==> config.mk <==
export PLATFORM = asap7
export DESIGN_NAME = alu_shift_pipe
export DESIGN_NICKNAME = d
export VERILOG_FILES = /design/src/rtl/alu_shift_pipe.sv
export SDC_FILE = /design/constraint.sdc
export NUM_CORES = 1
export LEC_CHECK = 0
export BUFFER_PORTS_ARGS = -buffer_cell BUFx2_ASAP7_75t_R
export CAP_MARGIN = 5
export CORE_MARGIN = 0.5
export CORE_UTILIZATION = 45
export CORNER = BC
export DETAILED_ROUTE_END_ITERATION = 8
export PLACE_DENSITY = 0.75
export SLEW_MARGIN = 20
export SYNTH_ARGS = -nofsm -noshare
export SYNTH_HDL_FRONTEND = slang
export SYNTH_SLANG_ARGS = --single-unit
export TNS_END_PERCENT = 20
==> constraint.sdc <==
# times in ps, capacitances in fF
create_clock -name clock -period 210 [get_ports clock]
set_input_delay 52.5 -clock clock [delete_from_list [all_inputs] [get_ports clock]]
set_output_delay 52.5 -clock clock [all_outputs]
set_load 1 [all_outputs]
==> src/rtl/alu_shift_pipe.sv <==
// Pipelined barrel shifter (SLL/SRL/SRA/ROR) with valid/ready handshakes and a sideband tag.
// Define SHIFT_OVF_EN to add the SLL significance-loss flag (out_ovf).

module alu_shift_stage #(
    parameter int WIDTH   = 32,
    parameter int SHAMT_W = 5,
    parameter int TAG_W   = 5,
    parameter int BIT     = 4
) (
    input  logic               clock,
    input  logic               reset,
    input  logic               flush_i,
    input  logic               load_i,
    input  logic               vld_i,
    input  logic [WIDTH-1:0]   data_i,
    input  logic [SHAMT_W-1:0] shamt_i,
    input  logic [1:0]         mode_i,
    input  logic [TAG_W-1:0]   tag_i,
    input  logic               sign_i,
`ifdef SHIFT_OVF_EN
    input  logic               ovf_i,
    output logic               ovf_o,
`endif
    output logic               vld_o,
    output logic [WIDTH-1:0]   data_o,
    output logic [SHAMT_W-1:0] shamt_o,
    output logic [1:0]         mode_o,
    output logic [TAG_W-1:0]   tag_o,
    output logic               sign_o
);
    localparam int AMT = 1 << BIT;
    localparam logic [1:0] M_SLL = 2'b00;
    localparam logic [1:0] M_SRL = 2'b01;
    localparam logic [1:0] M_SRA = 2'b10;

    logic               vld_q;
    logic [WIDTH-1:0]   data_d, data_q;
    logic [SHAMT_W-1:0] shamt_q;
    logic [1:0]         mode_q;
    logic [TAG_W-1:0]   tag_q;
    logic               sign_q;

    always_comb begin
        data_d = data_i;
        if (shamt_i[BIT]) begin
            case (mode_i)
                M_SLL:   data_d = data_i << AMT;
                M_SRL:   data_d = data_i >> AMT;
                // SRA fills from the sign captured at entry, not the current MSB
                M_SRA:   data_d = (data_i >> AMT) | ({WIDTH{sign_i}} << (WIDTH - AMT));
                default: data_d = (data_i >> AMT) | (data_i << (WIDTH - AMT));
            endcase
        end
    end

    always_ff @(posedge clock or negedge reset) begin
        if (!reset) begin
            vld_q   <= 1'b0;
            data_q  <= '0;
            shamt_q <= '0;
            mode_q  <= '0;
            tag_q   <= '0;
            sign_q  <= 1'b0;
        end else if (flush_i) begin
            vld_q <= 1'b0;
        end else if (load_i) begin
            vld_q <= vld_i;
            if (vld_i) begin
                data_q  <= data_d;
                shamt_q <= shamt_i;
                mode_q  <= mode_i;
                tag_q   <= tag_i;
                sign_q  <= sign_i;
            end
        end
    end

`ifdef SHIFT_OVF_EN
    logic ovf_d, ovf_q;

    // Any bit leaving the top, or the new MSB, disagreeing with the entry sign means loss.
    always_comb begin
        ovf_d = ovf_i;
        if (mode_i == M_SLL && shamt_i[BIT])
            ovf_d = ovf_i | (|(data_i[WIDTH-1 -: AMT] ^ {AMT{sign_i}})) | (data_d[WIDTH-1] ^ sign_i);
    end

    always_ff @(posedge clock or negedge reset) begin
        if (!reset)
            ovf_q <= 1'b0;
        else if (!flush_i && load_i && vld_i)
            ovf_q <= ovf_d;
    end

    assign ovf_o = ovf_q;
`endif

    assign vld_o   = vld_q;
    assign data_o  = data_q;
    assign shamt_o = shamt_q;
    assign mode_o  = mode_q;
    assign tag_o   = tag_q;
    assign sign_o  = sign_q;
endmodule

module alu_shift_pipe #(
    parameter int WIDTH   = 32,
    parameter int SHAMT_W = $clog2(WIDTH),
    parameter int TAG_W   = 5
) (
    input  logic               clock,
    input  logic               reset,
    input  logic               flush,
    input  logic               in_valid,
    output logic               in_ready,
    input  logic [WIDTH-1:0]   A,
    input  logic [SHAMT_W-1:0] ctrl_shiftamt,
    input  logic [1:0]         ctrl_mode,
    input  logic [TAG_W-1:0]   in_tag,
    output logic               out_valid,
    input  logic               out_ready,
    output logic [WIDTH-1:0]   out,
    output logic [TAG_W-1:0]   out_tag
`ifdef SHIFT_OVF_EN
   ,output logic               out_ovf
`endif
);
    logic [SHAMT_W-1:0]              vld_pipe;
    logic [SHAMT_W-1:0]              rdy;
    logic [SHAMT_W-1:0][WIDTH-1:0]   data_p;
    logic [SHAMT_W-1:0][SHAMT_W-1:0] shamt_p;
    logic [SHAMT_W-1:0][1:0]         mode_p;
    logic [SHAMT_W-1:0][TAG_W-1:0]   tag_p;
    logic [SHAMT_W-1:0]              sign_p;
`ifdef SHIFT_OVF_EN
    logic [SHAMT_W-1:0]              ovf_p;
`endif
    logic in_fire;

    // A stage can load when empty or when its occupant leaves this cycle.
    always_comb begin
        rdy = '0;
        rdy[SHAMT_W-1] = !vld_pipe[SHAMT_W-1] || out_ready;
        for (int k = SHAMT_W-2; k >= 0; k--)
            rdy[k] = !vld_pipe[k] || rdy[k+1];
    end

    assign in_ready = rdy[0] && !flush;
    assign in_fire  = in_valid && in_ready;

    for (genvar k = 0; k < SHAMT_W; k++) begin : g_stage
        logic               vld_in;
        logic [WIDTH-1:0]   data_in;
        logic [SHAMT_W-1:0] shamt_in;
        logic [1:0]         mode_in;
        logic [TAG_W-1:0]   tag_in;
        logic               sign_in;
`ifdef SHIFT_OVF_EN
        logic               ovf_in;
`endif
        if (k == 0) begin : g_head
            assign vld_in   = in_fire;
            assign data_in  = A;
            assign shamt_in = ctrl_shiftamt;
            assign mode_in  = ctrl_mode;
            assign tag_in   = in_tag;
            assign sign_in  = A[WIDTH-1];
`ifdef SHIFT_OVF_EN
            assign ovf_in   = 1'b0;
`endif
        end else begin : g_body
            assign vld_in   = vld_pipe[k-1];
            assign data_in  = data_p[k-1];
            assign shamt_in = shamt_p[k-1];
            assign mode_in  = mode_p[k-1];
            assign tag_in   = tag_p[k-1];
            assign sign_in  = sign_p[k-1];
`ifdef SHIFT_OVF_EN
            assign ovf_in   = ovf_p[k-1];
`endif
        end

        alu_shift_stage #(
            .WIDTH  (WIDTH),
            .SHAMT_W(SHAMT_W),
            .TAG_W  (TAG_W),
            .BIT    (SHAMT_W-1-k)
        ) u_stage (
            .clock  (clock),
            .reset  (reset),
            .flush_i(flush),
            .load_i (rdy[k]),
            .vld_i  (vld_in),
            .data_i (data_in),
            .shamt_i(shamt_in),
            .mode_i (mode_in),
            .tag_i  (tag_in),
            .sign_i (sign_in),
`ifdef SHIFT_OVF_EN
            .ovf_i  (ovf_in),
            .ovf_o  (ovf_p[k]),
`endif
            .vld_o  (vld_pipe[k]),
            .data_o (data_p[k]),
            .shamt_o(shamt_p[k]),
            .mode_o (mode_p[k]),
            .tag_o  (tag_p[k]),
            .sign_o (sign_p[k])
        );
    end

    assign out_valid = vld_pipe[SHAMT_W-1];
    assign out       = data_p[SHAMT_W-1];
    assign out_tag   = tag_p[SHAMT_W-1];
`ifdef SHIFT_OVF_EN
    assign out_ovf   = ovf_p[SHAMT_W-1];
`endif

    // Control sideband of the final stage has no consumer.
    logic unused_tail;
    assign unused_tail = ^{shamt_p[SHAMT_W-1], mode_p[SHAMT_W-1], sign_p[SHAMT_W-1]};
endmodule

# Word level (Yosys, flattened, before mapping)
# Index checks and enable logic that the tools add are counted.
# word_totals
word_cells	96
in_bits	49
out_inout_bits	39
regBits	212
# op_classes
n_bitwise	11
muxes	20
n_reduce_logical	28
eq_ne	10
# ops
cell	n
one-hot mux 32 bit (3 select lines)	5
two-way mux 32 bit	5
bitwise OR 16 x 32 -> 32 bit	2
bitwise OR 24 x 32 -> 32 bit	2
bitwise OR 28 x 32 -> 32 bit	2
bitwise OR 30 x 32 -> 32 bit	2
bitwise OR 31 x 32 -> 32 bit	2
AND reduction 3 bit	5
== test 2 x 1 -> 1 bit, second input constant	5
== test 2 bit, second input constant	5
zero test 2 bit	5
two-way mux 1 bit	10
nonzero test 2 bit	5
zero test 1 bit	6
logical OR 1 bit	5
logical AND 1 bit	2
NOT 1 bit	1

# Logic depth before layout (Yosys ltp)
# Gate-level depths: netlist of the first run.
# depth
word_depth	10
ltp_mapped	7
ltp_nobuf	4

# By module
# A second synthesis of the first run with hierarchy kept.
# unflattened
hier_cells	1456
hier_area_um2	198.361
# modules_own_cells
mod	area_each_um2	cells_each	instances	seq_area_each_um2
alu_shift_stage (g_stage[4].u_stage)	41.947	310	1	17.438
alu_shift_stage (g_stage[3].u_stage)	41.611	313	1	17.438
alu_shift_stage (g_stage[1].u_stage)	40.168	296	1	17.438
alu_shift_stage (g_stage[2].u_stage)	39.745	296	1	17.438
alu_shift_stage (g_stage[0].u_stage)	33.738	226	1	17.438
alu_shift_pipe	1.152	15	1	0.000

# Worst setup path after synthesis of the first run
# OpenSTA, ideal clock, no wires.
# synth_path
path_kind	register to output
startpoint	register g_stage[3].u_stage.vld_q
endpoint	output port in_ready
path_slack_ps	3.0
path_buffers	1
stages_incl_launch_ff	5
arrival_time_ps	154.5
required_ps	157.5
path_cell_list	DFFASRHQNx1 -> OR5x2 -> BUFx2 -> OR2x2 -> AND2x2
# synth_via
elab_chain_len	6
# synth_rtl
element	line_no	source
start: declaration	36	logic vld_q;
start signal: assignment	67	vld_q <= vld_i;
zero test 1 bit	145	rdy[k] = !vld_pipe[k] || rdy[k+1];
logical OR 1 bit (4 in series)	145	
logical AND 1 bit	148	assign in_ready = rdy[0] && !flush;
end: declaration	115	output logic in_ready,
# No other way between the ends.

# Worst setup path after layout of the first run
# layout_path
startpoint	register g_stage[1].u_stage.vld_q
endpoint	output port in_ready
# layout_via
elab_chain_len	4
# layout_rtl
element	line_no
start: declaration	36
start signal: assignment	67
zero test 1 bit	145
logical OR 1 bit (2 in series)	145
logical AND 1 bit	148
# No other way between the ends.

==> results.yml, run 1 <==
run_status:
  run_status: "finished with violations"
  violations_in_the_final_reports: "setup timing"
timing:
  final_period_minus_worst_setup_slack_ps: 261
  maxSlewHeadroom_pct: 72.7
  setup_repair_after_global_routing_missed_its_margin: "true"
  hold_viol: 0
  maxSlewViolCount: 0
  max_freq_mhz: 3830
  final.setup.worst_slack_ps: -51.4
  layout_worst_path_cycle_share_pct: 124
  fin_skew_ps: 5.39
  max_slew.worst_pin.slew_ps: 87.3
  report.final.setup_viol: 1
global_route:
  grt.overflow.total: 0
  grt_pass1_wl_um: 5690
  grt_start_max_net_pins: 67
  grtUsageTotal_pct: 9.08
  first_global_vias: 11700
power_and_ir_drop:
  power-per-cell-area_nw_per_um2: 27200
  switching_share_pct: 32.9
  p_switching_w: 0.00191
  vdd.ir_drop.worst_mv: 8.51
  seq_power_share_pct: 42.7
  p_clk_share_pct: 24.4
  power.share.combinational_pct: 32.9
  intPower_w: 0.00390
  cellLeakagePower_nw: 122
worst_setup_path:
  critical_path.endpoint_type: "output port"
  cell_with_the_biggest_individual_delay_on_the_critical_path: "DFFASRHQNx1"
  worstPathArrival_ps: 209
  critical_path_required_ps: 158
  crit_fanout: 4
  rr_worst_depth: 7
  crit_start_category: "flip-flop"
  criticalPathCategory: "flip-flop to output port"
  cp_slowest_stage_delay_ps: 45
  crit_chain: "OR5x2 > OR2x2 > AND2x4 > BUFx6f"
clock_tree:
  cts_num_sinks: 212
  tritoncts: "done"
  worstSkewPairLatency_ps: 72
  htree_levels: 1
  clock-root-buffer: "BUFx4"
  cts-root-to-sink-buffers: 3
  path_clk_slew_ps: 13
  total_clock_buffers_created_by_cts: 25
synthesis:
  yosys_register_bits: 212
  synthCells: 1317
  seq_area_frac_synth_pct: 43.3
  yosysWarnings: 1
  number_of_distinct_library_cell_variants_in_the_gate_level_netlist_after_synthesis: 29
  post_synth.cell_area_avg_um2: 0.141
  syn_area_um2: 186
floorplan:
  chipWidth_um: 21.3
  design.die.area_um2: 454
  starting_density_pct: 45.2
  top_level_ports: 88
  die_height_um: 21.3
  fp-row-count: 75
  fp.coreArea_um2: 410
routing:
  via_per_inst: 7.25
  drt_first_iter_violations: 342
  drc_errors: 0
  vias: 12900
  first_pass_iters: 4
  detail-route-antenna-nets: 0
  routed_wirelength_um: 3480
  post_drt_wl_per_cell_um: 1.95
placed_design:
  placed_cells_incl_taps: 1727
  gp_congestion: 0.576
  detailed_place_hpwl_um: 2700
  placement.io_buffers: 87
min_path:
  worst_hold_path_type: "input port to asynchronous set/reset pin"
flow_run:
  cap_violations: 0
cells_and_area:
  final_cells: 1785
  final_layout_size_suffix_gt1_share_pct: 36.0
  fin_util_pct: 52.1
  area_growth_syn_to_layout_pct: 15.1
  num_antenna_cells: 0
  num-nets-final: 1667
==> power groups by stage <==
stage | Combinational [W] | Clock, W | Sequential, W
5_1_grt | 0.00200 | 0.00148 | 0.00251
3_5_place_dp | 0.00190 | 0 | 0.00252
2_1_floorplan | 0.00168 | 0 | 0.00240
4_1_cts | 0.00191 | 0.00143 | 0.00248
3_3_place_gp | 0.00188 | 0 | 0.00251
6_report | 0.00191 | 0.00142 | 0.00248
==> per-stage QoR <==
step | cell area (um2) | TNS [ps] | hold slack [ps] | worst slack, ps | total power, W
3_5_place_dp | 205 | -399 | 38.5 | -7.79 | 0.00441
5_1_grt | 213 | -61.8 | 2.80 | -59.9 | 0.00599
2_1_floorplan | 195 | 0 | 35.6 | 3.03 | 0.00408
6_report | 213 | -51.4 | 5.38 | -51.4 | 0.00581
3_3_place_gp | 205 | -292 | 38.3 | -6.82 | 0.00439
4_1_cts | 213 | -56.9 | 3.13 | -56.9 | 0.00582
==> metal layers <==
metal | routed length, um | up-vias | track usage [%] | part of all wire (%)
M5 | 93 | 0 | 1.84 | 2.7
M6 | 0 | 0 | 0 | 0
M3 | 1800 | 695 | 19.5 | 52
M2 | 1330 | 7100 | 21.6 | 38
M1 | - | 5054 | - | -
M4 | 252 | 95 | 1.37 | 7.3
M7 | 0 | - | 0 | 0
==> path summary, 6_finish.rpt <==
check	from	to	slack (ps)
worst min register to register	g_stage[4].u_stage.data_o[26]$_DFFE_PN0P_	g_stage[4].u_stage.data_o[26]$_DFFE_PN0P_	38
worst min-delay path	reset	g_stage[2].u_stage.tag_o[4]$_DFFE_PN0P_	5
max in group asynchronous	reset	g_stage[1].u_stage.data_o[11]$_DFFE_PN0P_	128
worst max register to register	g_stage[1].u_stage.vld_o$_DFFE_PN0P_	g_stage[1].u_stage.data_o[20]$_DFFE_PN0P_	3
worst max-delay path	g_stage[1].u_stage.vld_o$_DFFE_PN0P_	in_ready	-51
min in group clock	out_ready	g_stage[4].u_stage.vld_o$_DFFE_PN0P_	7
==> sequential cells by signal, summed over array words and instances (netlist names) <==
signal and flops:
g_stage.u_stage.shamt_o 10, g_stage.u_stage.mode_o 8, g_stage.u_stage.tag_o 25, g_stage.u_stage.data_o 160, g_stage.u_stage.sign_o 4, g_stage.u_stage.vld_o 5
==> worst max-delay path: cells and delay by family (launching register included) <==
kind | cells | cell delay [ps]
buffers and inverters | 1 | 11
DFF | 1 | 45
and+or+nand+nor | 3 | 79
==> placed cells by master (no fill, tap or decap) <==
cell         Yosys  final
XNOR2x2          1      1
AND3x1         134    134
AND2x2          33     31
BUFx8            0     31
TIEHIx1          1    212
BUFx6f           3     29
NOR2x1          40     40
BUFx12           0      5
INVx1           85     84
OAI22x1          7      7
NAND2x2          0      1
NAND2x1         26     25
AO211x2          1      1
AO32x1           2      2
BUFx3            6     57
OR3x1           15     15
OA211x2         55     55
INVx2            0      1
BUFx2          104     99
AO21x2          26     26
OR2x2          101    101
OA21x2         138    138
AOI22x1         82     82
AO21x1         140    140
AO221x1         24     24
BUFx24           0      1
OR4x2            1      1
INVx3            0      1
AND2x4           2      4
DFFASRHQNx1    212    212
AOI21x1         62     62
BUFx4            0      4
OR5x2            1      1
OR4x1            8      8
==> layout make-up <==
| cell class | instances | area (um2) |
|---|---|---|
| Clock buffer | 43 | 7.19 |
| Clock inverter | 1 | 0.0729 |
| Fill cell | 2061 | 197 |
| Inverter | 85 | 3.73 |
| Multi-Input combinational cell | 899 | 91.8 |
| Sequential cell | 212 | 80.4 |
| Tap cell | 150 | 4.37 |
| Tie cell | 212 | 9.27 |
| Timing Repair Buffer | 183 | 16.7 |
==> Yosys cell counts <==
| library cell | n | area [um2] |
|---|---|---|
| AOI21x1 | 62 | 7.23 |
| BUFx2 | 104 | 7.58 |
| NOR2x1 | 40 | 3.50 |
| BUFx12f | 3 | 0.787 |
| DFFASRHQNx1 | 212 | 80.4 |
| OA211x2 | 55 | 6.42 |
| AND2x2 | 33 | 2.89 |
| XNOR2x2 | 1 | 0.160 |
| AO211x2 | 1 | 0.233 |
| INVx1 | 85 | 3.72 |
| OR4x2 | 1 | 0.117 |
| AND2x4 | 2 | 0.292 |
| OR5x2 | 1 | 0.131 |
| OAI22x1 | 7 | 1.02 |
| BUFx3 | 6 | 0.525 |
| BUFx4f | 4 | 0.467 |
| AO21x1 | 140 | 12.2 |
| AO221x1 | 24 | 3.50 |
| BUFx6f | 3 | 0.437 |
| TIEHIx1 | 1 | 0.0437 |
| AND3x1 | 134 | 11.7 |
| OA21x2 | 138 | 14.1 |
| OR4x1 | 8 | 0.816 |
| AO32x1 | 2 | 0.233 |
| AOI22x1 | 82 | 12.0 |
| NAND2x1 | 26 | 2.27 |
| AO21x2 | 26 | 2.65 |
| OR3x1 | 15 | 1.31 |
| OR2x2 | 101 | 8.84 |
==> logic make-up after synthesis <==
group                  after synthesis  synth area share, %
AO/OA/AOI/OAI                      537                 32.1
buffers and inverters              205                 7.28
other                                1               0.0236
flip-flops                         212                 43.3
XOR/XNOR                             1               0.0864
AND/OR/NAND/NOR                    361                 17.2
==> repair_timing <==
item | CTS | global route
gates cloned | 0 | 0
hold buffers | 11 | 0
setup endpoints to repair | 1 | 20
pin swaps | 2 | 5
resized for setup | 1 | 6
endpoints found under the hold margin | 34 | 0
setup buffers | 2 | 1
Power figures use the tool's default switching activity.
==> run 2, diff against run 1 <==
Settings changed: PLACE_DENSITY 0.75 to 0.73.
Clock period 210 ps to 300 ps, I/O delays scaled along.
==> run 2 against run 1 <==
  * Power fell by 32%
  * Largest cell class unchanged
  * Routed wire length is 1.6% lower
  * Cell area fell by 3.1%
  * Clock-buffer cell count increased by 1
  * Critical path type unchanged
  * The run now ends clean
  * Global-route usage fell by 0.062 points
  * Core utilization is 1.6 points lower
  * Sequential share of layout area grew 1.2 points
==> results.yml, run 2 (synthesized netlist as in run 1, its figures left out) <==
run_status:
  run_status: "complete, no violations"
placed_design:
  placed_area_um2: 200
  gp_congestion: 0.565
  place_ws_ps: 27.8
  placement.io_buffers: 87
  detailed_place_hpwl_um: 2610
worst_setup_path:
  cell_with_the_biggest_individual_delay_on_the_critical_path: "DFFASRHQNx1"
  critical_path.endpoint_type: "output port"
  crit_start_category: "flip-flop"
  criticalPathCategory: "flip-flop to output port"
  cp-startpoint: "g_stage[2].u_stage.vld_o$_DFFE_PN0P_"
  crit_chain: "OR5x2 > OR2x2 > AND2x2 > BUFx2"
  r2r-end: "g_stage[1].u_stage.mode_o[0]$_DFFE_PN0P_"
  rr_worst_depth: 6
  cp_slowest_stage_delay_ps: 51
  critical_path_required_ps: 225
  crit_fanout: 4
  worst_setup_path_endpoint: "in_ready"
  worstPathArrival_ps: 213
  timing.rr.start: "g_stage[2].u_stage.vld_o$_DFFE_PN0P_"
  setup.reg_to_reg.worst_slack_ps: 53
routing:
  drc_errors: 0
  via_per_inst: 7.27
  routed_wirelength_um: 3420
  m4_length_um: 222
  detail-route-antenna-nets: 0
  vias: 12600
  first_pass_iters: 4
  drt-m2-wl_um: 1350
  drt_first_iter_violations: 394
  post_drt_wl_per_cell_um: 1.97
  wl_m3_um: 1760
cells_and_area:
  final_layout_size_suffix_gt1_share_pct: 33.8
  finalInstanceArea_um2: 207
  most-common-layout-cells: "DFFASRHQNx1, TIEHIx1, AO21x1"
  num_antenna_cells: 0
  largest_register_ff_count: 160
  nFillCells: 2115
  area_growth_syn_to_layout_pct: 11.5
  num-nets-final: 1615
floorplan:
  design.die.area_um2: 454
  top_level_ports: 88
  fp.coreArea_um2: 410
  starting_density_pct: 45.2
  die_height_um: 21.3
  fp-row-count: 75
  chipWidth_um: 21.3
clock_tree:
  post_cts_hold_buffer_count: 0
  path_clk_slew_ps: 12
  clock-root-buffer: "BUFx4"
  cts_num_sinks: 212
  worstSkewPairLatency_ps: 72
  total_clock_buffers_created_by_cts: 25
  tritoncts: "done"
  htree_levels: 1
  cts-root-to-sink-buffers: 3
timing:
  setup_tns_ps: 0
  max_slew.worst_pin.slew_ps: 164
  maxSlewHeadroom_pct: 48.7
  maxSlewViolCount: 0
  max_freq_mhz: 3470
  setup_repair_after_global_routing_missed_its_margin: "false"
  final.setup.worst_slack_ps: 11.6
  layout_worst_path_cycle_share_pct: 96.1
  final_period_minus_worst_setup_slack_ps: 288
  report.final.setup_viol: 0
  hold_viol: 0
  fin_skew_ps: 5.66
power_and_ir_drop:
  power-per-cell-area_nw_per_um2: 19100
  vdd.ir_drop.worst_mv: 5.48
  cellLeakagePower_nw: 113
global_route:
  grt.overflow.total: 0
  grt_pass1_wl_um: 5630
  grtUsageTotal_pct: 9.02
  first_global_vias: 11300
  grt_start_max_net_pins: 51
min_path:
  worst_hold_path_type: "input port to asynchronous set/reset pin"
flow_run:
  cap_violations: 0
run 2: cell count changes in the layout (fill, tap and decap cells not counted), sizes merged:
cell	change
BUF	-51
run 2: worst min-delay path by stage:
stage | from | end | slack [ps] | depth (start not counted)
finish | reset | g_stage[3].u_stage.data_o[2]$_DFFE_PN0P_ | 10 | 1
CTS | reset | g_stage[3].u_stage.data_o[3]$_DFFE_PN0P_ | 8 | 1
global route | reset | g_stage[3].u_stage.data_o[2]$_DFFE_PN0P_ | 6 | 1
detailed placement | g_stage[4].u_stage.data_o[19]$_DFFE_PN0P_ | g_stage[4].u_stage.data_o[19]$_DFFE_PN0P_ | 39 | 1
global placement | g_stage[4].u_stage.data_o[5]$_DFFE_PN0P_ | g_stage[4].u_stage.data_o[5]$_DFFE_PN0P_ | 38 | 1
floorplan | g_stage[4].u_stage.data_o[10]$_DFFE_PN0P_ | g_stage[4].u_stage.data_o[10]$_DFFE_PN0P_ | 37 | 1
run 2: cell type report:
cell class,instances,area (um2),share of cell area [%]
flip-flops and latches,212,80.4,38.9
inverters,85,3.72,1.80
clock inverters,1,0.0729,0.0353
multi-input cells,899,91.6,44.3
tie cells,212,9.27,4.48
well taps,150,4.37,2.12
repair buffers,131,10.8,5.22
clock buffers,44,6.58,3.18
run 2: power by group:
part	internal [W]	leakage [nW]	switching (W)
clock network	0.000547	5.58	0.000365
logic	0.000703	81.6	0.000611
registers	0.00139	26.0	0.000344
run 2: repair_timing:
| item | 4_1_cts | 5_1_grt |
|---|---|---|
| hold endpoints to repair | 0 | 0 |
| setup buffers | 3 | 2 |
| pin swaps | 1 | 0 |
| gates resized for setup | 0 | 0 |
| setup endpoints to repair | 1 | 1 |
run 2: through the flow:
stage | instances | hold slack, ps | util [%] | power (W)
final | 1734 | 10.3 | 50.4 | 0.00396
after global placement | 1684 | 38.4 | 48.7 | 0.00305
after detailed placement | 1684 | 38.6 | 48.7 | 0.00307
after global routing | 1734 | 6.49 | 50.4 | 0.00409
after CTS | 1732 | 8.23 | 50.4 | 0.00397
after floorplan | 1528 | 37.2 | - | 0.00286
run 2: routing by layer:
| metal | GRT usage, % | vias to the layer above | part of all wire (%) |
|---|---|---|---|
| M1 | - | 4951 | - |
| M2 | 22.1 | 6993 | 39 |
| M3 | 18.7 | 579 | 52 |
| M4 | 1.57 | 82 | 6.5 |
| M5 | 1.72 | 0 | 2.5 |
| M6 | 0 | 0 | 0 |
| M7 | 0 | - | 0 |
run 2: worst max-delay path, delay by kind of cell (launching register included):
family / cells / cell delay (ps)
buf+inv: 1 / 14
simple gates: 3 / 75
flops: 1 / 51
==> run 3, diff against run 2 <==
Settings changed: CORE_UTILIZATION 45 to 35, HOLD_SLACK_MARGIN from default to 10.0, PLACE_DENSITY 0.73 to 0.62, SYNTH_HIERARCHICAL from default to 1, SYNTH_MINIMUM_KEEP_SIZE from default to 0.
==> run 3 against run 2 <==
  * Maximum frequency up 2.9%
  * Global-route usage is 1.7 points lower
  * Setup slack better by 8.1 ps
  * Cell area fell by 1.6%
  * Sequential power shrank 20%
  * Sequential cell count unchanged
  * Core utilization shrank 12 points
  * Clock-buffer cell count fell by 30
  * Cell count increased by 3.2%
  * Hold slack better by 18 ps
  * Routed wire length grew 4.4%
  * Sequential share of layout area is 0.65 points higher
  * Critical endpoint unchanged
==> results.yml, run 3 <==
global_route:
  first_global_vias: 11100
  grtUsageTotal_pct: 7.35
  grt_pass1_wl_um: 5740
  grt.overflow.total: 0
  grt_start_max_net_pins: 58
cells_and_area:
  num_antenna_cells: 0
  nFillCells: 2655
  finalInstanceArea_um2: 203
  sequential_cell_area_um2: 80.4
  num-nets-final: 1662
  final_layout_size_suffix_gt1_share_pct: 34.2
  area_growth_syn_to_layout_pct: 8.42
  largest_register_ff_count: 160
  commonest_non_fill_non_tap_cell_in_the_layout: "INVx1"
  most-common-layout-cells: "INVx1, DFFASRHQNx1, TIEHIx1"
  multi_input_comb_area_um2: 81.9
timing:
  max_freq_mhz: 3570
  maxSlewHeadroom_pct: 52.9
  report.final.setup_viol: 0
  max_slew.worst_pin.slew_ps: 151
  fin_worst_hold_slack_ps: 27.9
  maxSlewViolCount: 0
  hold_viol: 0
  layout_worst_path_cycle_share_pct: 93.4
  final_period_minus_worst_setup_slack_ps: 280
  setup_repair_after_global_routing_missed_its_margin: "false"
  setup_tns_ps: 0
  fin_skew_ps: 6.66
placed_design:
  detailed_place_hpwl_um: 2660
  placement.io_buffers: 87
  gp_congestion: 0.546
  placed_area_um2: 199
clock_tree:
  post_cts_hold_buffer_count: 0
  htree_levels: 1
  post_cts_repair_setup_buffers: 0
  cts_num_sinks: 212
  path_clk_slew_ps: 16
  clock-root-buffer: "BUFx8"
  tritoncts: "done"
  worstSkewPairLatency_ps: 66
  cts-root-to-sink-buffers: 3
  total_clock_buffers_created_by_cts: 13
  cts_resized: 0
synthesis:
  syn_area_um2: 188
  yosysWarnings: 37
  synthCells: 1384
  post_synth.cell_area_avg_um2: 0.136
min_path:
  worst_hold_path_type: "input port to asynchronous set/reset pin"
worst_setup_path:
  critical_path.endpoint_type: "output port"
  crit_chain: "INVx1 > NAND2x1 > OR4x2 > AND2x2 > BUFx2"
  cell_with_the_biggest_individual_delay_on_the_critical_path: "DFFASRHQNx1"
  cp_slowest_stage_delay_ps: 39
  critical_path_required_ps: 225
  crit_start_category: "flip-flop"
  rr_worst_depth: 9
  worstPathArrival_ps: 205
  criticalPathCategory: "flip-flop to output port"
  crit_fanout: 7
floorplan:
  design.die.area_um2: 583
  fp-row-count: 85
  fp.coreArea_um2: 529
  top_level_ports: 88
  chipWidth_um: 24.2
  starting_density_pct: 35.5
  die_height_um: 24.2
routing:
  drt_first_iter_violations: 329
  vias: 12500
  wl_m3_um: 1740
  post_drt_wl_per_cell_um: 1.99
  detail-route-antenna-nets: 0
  m4_length_um: 201
  drt-m2-wl_um: 1550
  drc_errors: 0
  via_per_inst: 6.96
  first_pass_iters: 4
  routed_wirelength_um: 3570
power_and_ir_drop:
  cellLeakagePower_nw: 102
  power-per-cell-area_nw_per_um2: 17900
  vdd.ir_drop.worst_mv: 5.18
flow_run:
  cap_violations: 0
run_status:
  run_status: "complete, no violations"
[run 3: area by class of cell]
cell class / instances / area share, %
clock buffers: 14 / 1.95
clock inverters: 8 / 0.366
inverters: 285 / 6.19
multi-input cells: 772 / 40.2
flip-flops and latches: 212 / 39.5
well taps: 170 / 2.44
tie cells: 212 / 4.56
repair buffers: 117 / 4.74
[run 3: worst max-delay path, delay by kind of cell, from the launching register on]
| kind | cells | cell delay, ps |
|---|---|---|
| simple gates | 3 | 66 |
| flops | 1 | 39 |
| buf+inv | 2 | 35 |
[run 3: routing by layer]
metal  track usage (%)  vias up  share of wire, %
M3                14.6      510                49
M4                1.05       51               5.6
M5                1.12        0               2.1
M1                   -     4859                 -
M7                   0        -                 0
M6                   0        0                 0
M2                19.1     7030                44
[run 3: through the flow]
step / utilization, % / std cells / power, W / setup WS, ps
floorplan: - / 1591 / 0.00274 / 67.0
global placement: 37.5 / 1768 / 0.00287 / 37.6
detailed placement: 37.5 / 1768 / 0.00288 / 37.4
CTS: 38.4 / 1790 / 0.00366 / 15.6
global route: 38.4 / 1790 / 0.00378 / 12.0
finish: 38.4 / 1790 / 0.00365 / 19.7
[run 3: where the power goes]
group	internal, W	switching, W	total (W)
Sequential	0.00126	0.000122	0.00138
Clock	0.000390	0.000397	0.000787
Combinational	0.000699	0.000778	0.00148
[run 3: worst paths after layout]
| check | start | slack, ps | to |
|---|---|---|---|
| setup / recovery | g_stage[3].u_stage/vld_o$_DFFE_PN0P_ | 20 | in_ready |
| hold / removal | reset | 28 | g_stage[3].u_stage/data_o[30]$_DFFE_PN0P_ |
| setup reg to reg | g_stage[3].u_stage/vld_o$_DFFE_PN0P_ | 55 | g_stage[0].u_stage/tag_o[1]$_DFFE_PN0P_ |
| hold reg to reg | g_stage[4].u_stage/data_o[26]$_DFFE_PN0P_ | 39 | g_stage[4].u_stage/data_o[26]$_DFFE_PN0P_ |
| max in group asynchronous | reset | 178 | g_stage[0].u_stage/data_o[12]$_DFFE_PN0P_ |
| min in group clock | A[21] | 33 | g_stage[0].u_stage/data_o[5]$_DFFE_PN0P_ |
